`src/rtl/reg_access_seq_pkg.sv`:
```
// Shared constants and state encoding for the register-file access sequencer.
// R0_ZERO_EN: when defined, register 0 reads as zero and is never written.
package reg_access_seq_pkg;

  localparam int REG_AW  = 5;
  localparam int REG_DW  = 32;
  localparam int REG_NUM = 32;

  typedef enum logic [2:0] {
    S_IDLE = 3'd0,
    S_RD1  = 3'd1,
    S_RD2  = 3'd2,
    S_WR   = 3'd3,
    S_RSP  = 3'd4
  } state_e;

`ifdef R0_ZERO_EN
  localparam bit R0_ZERO = 1'b1;
`else
  localparam bit R0_ZERO = 1'b0;
`endif

  // True when the register behaves as a hard-wired zero in this build.
  function automatic logic is_zero_reg(input logic [REG_AW-1:0] addr);
    return R0_ZERO && (addr == '0);
  endfunction

endpackage

```
`src/rtl/reg_access_seq.sv`:
```
// Sequences two operand reads and an optional writeback over a single-port register file.
// Build option R0_ZERO_EN (see package) makes register 0 read as zero and ignore writes.
module reg_access_seq
  import reg_access_seq_pkg::*;
(
  input  logic              clk,
  input  logic              rst_n,
  input  logic              req_valid,
  output logic              req_ready,
  input  logic [REG_AW-1:0] rs1_addr,
  input  logic [REG_AW-1:0] rs2_addr,
  input  logic [REG_AW-1:0] rd_addr,
  input  logic              rd_we,
  input  logic [REG_DW-1:0] rd_wdata,
  output logic              rsp_valid,
  input  logic              rsp_ready,
  output logic [REG_DW-1:0] op1,
  output logic [REG_DW-1:0] op2,
  output logic              reg_write,
  output logic [REG_AW-1:0] reg_adress,
  output logic [REG_DW-1:0] data_write,
  input  logic [REG_DW-1:0] data_read,
  output state_e            dbg_state
);

  // Handshake: a transfer happens on a rising edge where valid and ready are both 1;
  // valid holds its payload until that edge, ready may change freely.
  state_e            state_q, state_d;
  logic [REG_AW-1:0] rs1_q, rs1_d, rs2_q, rs2_d, rd_q, rd_d;
  logic              rd_we_q, rd_we_d;
  logic [REG_DW-1:0] wdata_q, wdata_d;
  logic [REG_DW-1:0] op1_q, op1_d, op2_q, op2_d;
  logic              reg_write_q, reg_write_d;
  logic [REG_AW-1:0] adr_q, adr_d;
  logic [REG_DW-1:0] dwr_q, dwr_d;

  always_comb begin
    state_d     = state_q;
    rs1_d       = rs1_q;
    rs2_d       = rs2_q;
    rd_d        = rd_q;
    rd_we_d     = rd_we_q;
    wdata_d     = wdata_q;
    op1_d       = op1_q;
    op2_d       = op2_q;
    reg_write_d = 1'b0;
    adr_d       = adr_q;
    dwr_d       = dwr_q;
    // The register file reads with one cycle of latency, so the address for
    // each phase is loaded on the edge that enters that phase.
    case (state_q)
      S_IDLE: begin
        if (req_valid) begin
          rs1_d   = rs1_addr;
          rs2_d   = rs2_addr;
          rd_d    = rd_addr;
          rd_we_d = rd_we;
          wdata_d = rd_wdata;
          adr_d   = rs1_addr;
          state_d = S_RD1;
        end
      end
      S_RD1: begin
        adr_d   = rs2_q;
        state_d = S_RD2;
      end
      S_RD2: begin
        op1_d       = is_zero_reg(rs1_q) ? '0 : data_read;
        adr_d       = rd_q;
        dwr_d       = wdata_q;
        reg_write_d = rd_we_q && !is_zero_reg(rd_q);
        state_d     = S_WR;
      end
      S_WR: begin
        // rs2 data was fetched in RD2, so it is the pre-write value.
        op2_d   = is_zero_reg(rs2_q) ? '0 : data_read;
        state_d = S_RSP;
      end
      S_RSP: begin
        if (rsp_ready) state_d = S_IDLE;
      end
      default: state_d = S_IDLE;
    endcase
  end

  always_ff @(posedge clk or negedge rst_n) begin
    if (!rst_n) begin
      state_q     <= S_IDLE;
      rs1_q       <= '0;
      rs2_q       <= '0;
      rd_q        <= '0;
      rd_we_q     <= 1'b0;
      wdata_q     <= '0;
      op1_q       <= '0;
      op2_q       <= '0;
      reg_write_q <= 1'b0;
      adr_q       <= '0;
      dwr_q       <= '0;
    end else begin
      state_q     <= state_d;
      rs1_q       <= rs1_d;
      rs2_q       <= rs2_d;
      rd_q        <= rd_d;
      rd_we_q     <= rd_we_d;
      wdata_q     <= wdata_d;
      op1_q       <= op1_d;
      op2_q       <= op2_d;
      reg_write_q <= reg_write_d;
      adr_q       <= adr_d;
      dwr_q       <= dwr_d;
    end
  end

  assign req_ready  = (state_q == S_IDLE);
  assign rsp_valid  = (state_q == S_RSP);
  assign op1        = op1_q;
  assign op2        = op2_q;
  assign reg_write  = reg_write_q;
  assign reg_adress = adr_q;
  assign data_write = dwr_q;
  assign dbg_state  = state_q;

endmodule
```
`config.mk`:
```
export PLATFORM = ihp-sg13g2
export DESIGN_NAME = reg_access_seq
export DESIGN_NICKNAME = d
export VERILOG_FILES = /design/src/rtl/reg_access_seq_pkg.sv /design/src/rtl/reg_access_seq.sv
export SDC_FILE = /design/constraint.sdc
export NUM_CORES = 1
export LEC_CHECK = 0
export BUFFER_PORTS_ARGS = -buffer_cell sg13g2_buf_1
export CAP_MARGIN = 20
export CORE_ASPECT_RATIO = 0.75
export CORE_MARGIN = 35
export CORE_UTILIZATION = 30
export CTS_BUF_LIST = sg13g2_buf_4 sg13g2_buf_8
export CTS_CLUSTER_SIZE = 5
export DETAILED_ROUTE_END_ITERATION = 8
export GPL_TIMING_DRIVEN = 0
export SLEW_MARGIN = 20
export SYNTH_ARGS = -nofsm -noshare
export SYNTH_HDL_FRONTEND = slang
export SYNTH_SLANG_ARGS = --single-unit
```
`constraint.sdc`:
```
create_clock -name clk -period 1 [get_ports clk]
set_input_delay 0.1 -clock clk [delete_from_list [all_inputs] [get_ports clk]]
set_output_delay 0.1 -clock clk [all_outputs]
set_load 0.005 [all_outputs]
```
; ---- After elaboration in Yosys (flattened, before gate mapping)
; Index checks and enable logic that the tools add are counted.
[word_totals]
inputBits = 84
out_inout_bits = 107
ff_bits = 148
[classes]
muxes = 6
eq_ne = 6
n_reduce_logical = 5
[op_table]
columns = op, n
row1 = $pmux 3 s5, 1
row2 = $pmux 5 s3, 1
row3 = $eq 3x2->1 const B, 2
row4 = $mux 3, 2
row5 = $reduce_and 2->1, 3
row6 = $mux 5, 1
row7 = $eq 3x1->1 const B, 1
row8 = $eq 3x3->1 const B, 1
row9 = $logic_not 3->1, 1
row10 = $reduce_bool 3->1, 1
row11 = $ne 2x1->1 const B, 1
row12 = $ne 2x2->1 const B, 1
row13 = $mux 1, 1

; ---- Logic depth before layout (Yosys ltp)
[depth]
word_depth = 3
ltp_mapped = 6
depth_no_buf = 4

; ---- Least setup slack after synthesis
; OpenSTA, ideal clock, no wires.
[synth_timing]
kind = register to register
startpoint = reg state_q[2], in the netlist dbg_state[2]
endpoint = reg op2_q[22], in the netlist op2[22]
path_stages_with_launch = 6
arrival_time_ns = 0.812
slack_ns = 0.066
required_time_ns = 0.878
setup_ns = 0.122
cell_sequence = dfrbpq_1 buf_4 nand3b_1 buf_4 buf_4 mux2_1
[synth_via]
elab_chain_len = 1
[synth_lines]
columns = element, line
row1 = start: declaration, reg_access_seq.sv:28  ; state_e state_q, state_d;
row2 = start signal: assignment, reg_access_seq.sv:100  ; state_q <= state_d;
row3 = $eq 3x2->1, reg_access_seq.sv:51  ; case (state_q)
row4 = end signal: assignment, reg_access_seq.sv:107  ; op2_q <= op2_d;
row5 = end: declaration, reg_access_seq.sv:32  ; logic [REG_DW-1:0] op1_q, op1_d, op2_q, op2_d;
; No other way between the ends.
; A chain may end at the register's enable or synchronous reset.

; ---- Worst setup path after layout
[layout_timing]
startpoint = reg state_q[1], in the netlist dbg_state[1]
endpoint = out rsp_valid
[layout_via]
elab_chain_len = 1
[layout_lines]
columns = element, line
row1 = $eq 3x3->1, reg_access_seq.sv:115  ; assign rsp_valid = (state_q == S_RSP);
row2 = end: declaration, reg_access_seq.sv:15  ; output logic rsp_valid,
; No other way between the ends.

==> results.md <==
* First-pass GRT wire length at 42400 um
* Crit Path Class: reg -> out
* Worst min-delay path category: in -> reg
* Pwr Total at about 28 mW
* Clk slew on worst S/H paths at roughly 0.03 ns
* Syn_nets at 445
* Critical Path Start: dbg_state[1]$_DFFE_PN0P_
* Mean post-synth cell area at between 20 and 30 um^2
* Top-area cell type share of the netlist area at 0.673
* GR Overflow Total at 0
* Clock Path Buffers at 3
* Worst-Margin Slew at 0.248 ns
* Post-Synthesis Cell Area at ~11000 um^2
* Finished Cell Area at 16400 um^2
* Die Height at 234 um
* Pins over their fanout limit at 1
* Final Max Tran Viols at 0
* Share of layout cells above drive strength 1 at 0.153
* Worst Path Required at 0.90 ns
* R2R Setup Slk at -0.06 ns
* Detailed Route WL at 29200 um
* CTS H-tree lvls at 5
* Die ar. at 67600 um^2
* Util after Layout at 0.473
* Routed vias/inst at 5.58
* Worst rel slew slack at 0.901
* Via Count at between 4000 and 5000
* Area leader, netlist: dfrbpq_1
* Wl on Metal2 at 15500 um
* CTS root buf: buf_8
* I/O Pins at 191
* Reg-to-Reg End: op2[10]$_DFFE_PN0P_
* Initial antenna violation count at 0
* Routed length per instance at 38.1 um
* Num rows at 42
* Post-route DRC violation count at 0
* Buffers on Ports at 190
* HPWL after detailed placement at 22100 um
* LEAKAGE at ~1300 nW
* Clock skew at 0.00527 ns
* # Taps at 0
* Final-stage net count at 840
* Die W at 289 um
* Setup crit end: rsp_valid
* Max IR drop VDD at 0.0122 V
* Tot GR Track Use at 0.0569
* Diodes inserted at 0
* Max_cap viols at 0
* TritonCTS clock tree: done
* Hold Crit Start: rs1_addr[0]
* Post-Syn Instances at roughly 360
* Worst-path maximum fanout at 7
* Synth area leaders: dfrbpq_1, mux2_1, buf_8
* Post-DRT Antenna Nets at 0
* Post-DP Area at 12500 um^2
* Detailed Route Iter0 Violations at 175
* Crit end category: primary output
* Register area share after synthesis at 0.673
* Detail Route Metal4 WL at 314 um
* Core Area at 34700 um^2
* Fmax at 0.946 GHz
* Critical path data arrival time at 0.96 ns
* Worst skew pair latency at 0.30 ns
* Cts bufs inserted at 49
* Largest net degree at the start of global routing at 17
* Status: finished with violations
* # setup viols final at 74
* Vias in the first global route at 4942
* Cell variety after synth at 23
* # fillers at 1871
* Hold Fails Final Rpt at 0
* Fin crit share at 1.06
* Fin Setup TNS at -1.77 ns
* Metal3 WL at 13400 um
* RSZ-0062 raised after global routing: true
* PwrDens at 1730 nW/um^2
* Failing checks: fanout limit, setup timing
* Drt pass-1 iters at 4
* Yosys warnings at 1
* Startpoint Class: flip-flop
* Placed cell count at around 590
* Synthesized flop and latch total at 148
* Tmin final at 1.06 ns
* Starting Density at 0.311
* Synthesis-to-layout area growth at 52.3%
* Clock sinks at 148
* Final non-filler cell total at roughly 770
* PnR worst setup slack at -0.0573 ns
* Reg-to-reg startpoint: dbg_state[2]$_DFFE_PN0P_
* R2r worst-path depth at 7
* Gpl congestion at 0.576
==> logic make-up after synthesis <==
| logic type | Yosys count | share of synthesized area |
|---|---|---|
| DFF | 148 | 0.673 |
| muxes | 139 | 0.234 |
| and+or+nand+nor | 27 | 0.0226 |
| buffers and inverters | 24 | 0.0488 |
| AOI/OAI and AO/OA | 22 | 0.0200 |
| xor gates and xnor gates | 1 | 0.00135 |
==> where the power goes <==
group	switching [mW]	internal, mW	total (mW)
Sequential	1.07	12.3	13.3
Clock	1.89	3.62	5.51
Combinational	3.31	6.27	9.59
==> state kept, by name, summed over array words and instances, names as in the netlist <==
signal      flops
data_write     32
op1            32
op2            32
wdata_q        32
rd_q            5
reg_adress      5
rs2_q           5
dbg_state       3
rd_we_q         1
reg_write       1
==> critical path, stage by stage (launching register included) <==
cell,delay (ns)
dfrbpq_2,0.23
buf_8,0.10
buf_16,0.07
nor2_2,0.06
nand2_2,0.08
inv_2,0.04
buf_8,0.07
==> stage by stage <==
stage          hold WS [ns]  worst slack, ns
2_1_floorplan         0.181           0.0664
3_3_place_gp          0.272            -2.72
3_5_place_dp          0.271           -0.869
4_1_cts              0.0247          -0.0813
5_1_grt              0.0297           -0.137
6_report             0.0545          -0.0573
==> metal layers <==
metal	global-route usage	part of all wire	vias up
Metal1	-	-	2205
Metal2	0.136	0.53	2022
Metal3	0.0959	0.46	44
Metal4	0	0.011	0
Metal5	0	0	-
==> repair_timing <==
item,in CTS,in global routing
gates resized for setup,94,32
endpoints found under the setup margin,147,142
endpoints found under the hold margin,108,0
pin swaps,6,3
setup buffers,22,13
hold buffers,80,0
==> final cells by class <==
cell class / instances / area (um^2) / share of cell area
Buffer: 18 / 677 / 0.0412
Clock buffer: 49 / 1160 / 0.0704
Clock inverter: 12 / 65.3 / 0.00398
Inverter: 3 / 23.6 / 0.00144
Multi-Input combinational cell: 189 / 3010 / 0.183
Sequential cell: 148 / 7260 / 0.442
Timing Repair Buffer: 347 / 4230 / 0.258
==> placed cells by master (no fill, tap or decap), drive strengths merged <==
cell         Yosys  layout
nor2             7       7
nand2            6       6
nand2b           4       4
nor3             3       3
and2             2       2
mux2           139     139
o21ai           11      11
xnor2            1       1
inv              3      15
a21o             4       4
a22oi            1       1
nand3b           1       1
nor2b            3       3
buf             21     334
dfrbpq         148     148
dlygate4sd3      0      80
a21oi            6       6
or2              1       1
==> cells in the mapped netlist <==
library cell and number:
and2_1 2, buf_16 4, nand3b_1 1, nor3_1 1
mux2_1 139, inv_1 3, nand2b_1 4, a21oi_1 6
buf_1 1, nor2b_1 3, xnor2_1 1, buf_4 3
buf_8 11, a21o_1 4, or2_1 1, dfrbpq_1 148
nand2_2 1, nor2_1 7, a22oi_1 1, o21ai_1 11
nand2_1 5, nor3_2 2, buf_2 2
==> how the worst min path moves through the flow <==
stage	cells after the start	slack, ns	endpoint
4_1_cts	3	0.02	reg_adress[0]$_DFFE_PN0P_
6_report	3	0.05	reg_adress[0]$_DFFE_PN0P_
5_1_grt	3	0.03	reg_adress[0]$_DFFE_PN0P_
3_5_place_dp	2	0.27	dbg_state[2]$_DFFE_PN0P_
2_1_floorplan	1	0.18	dbg_state[2]$_DFFE_PN0P_
3_3_place_gp	2	0.27	dbg_state[2]$_DFFE_PN0P_
Power figures use the tool's default switching activity.
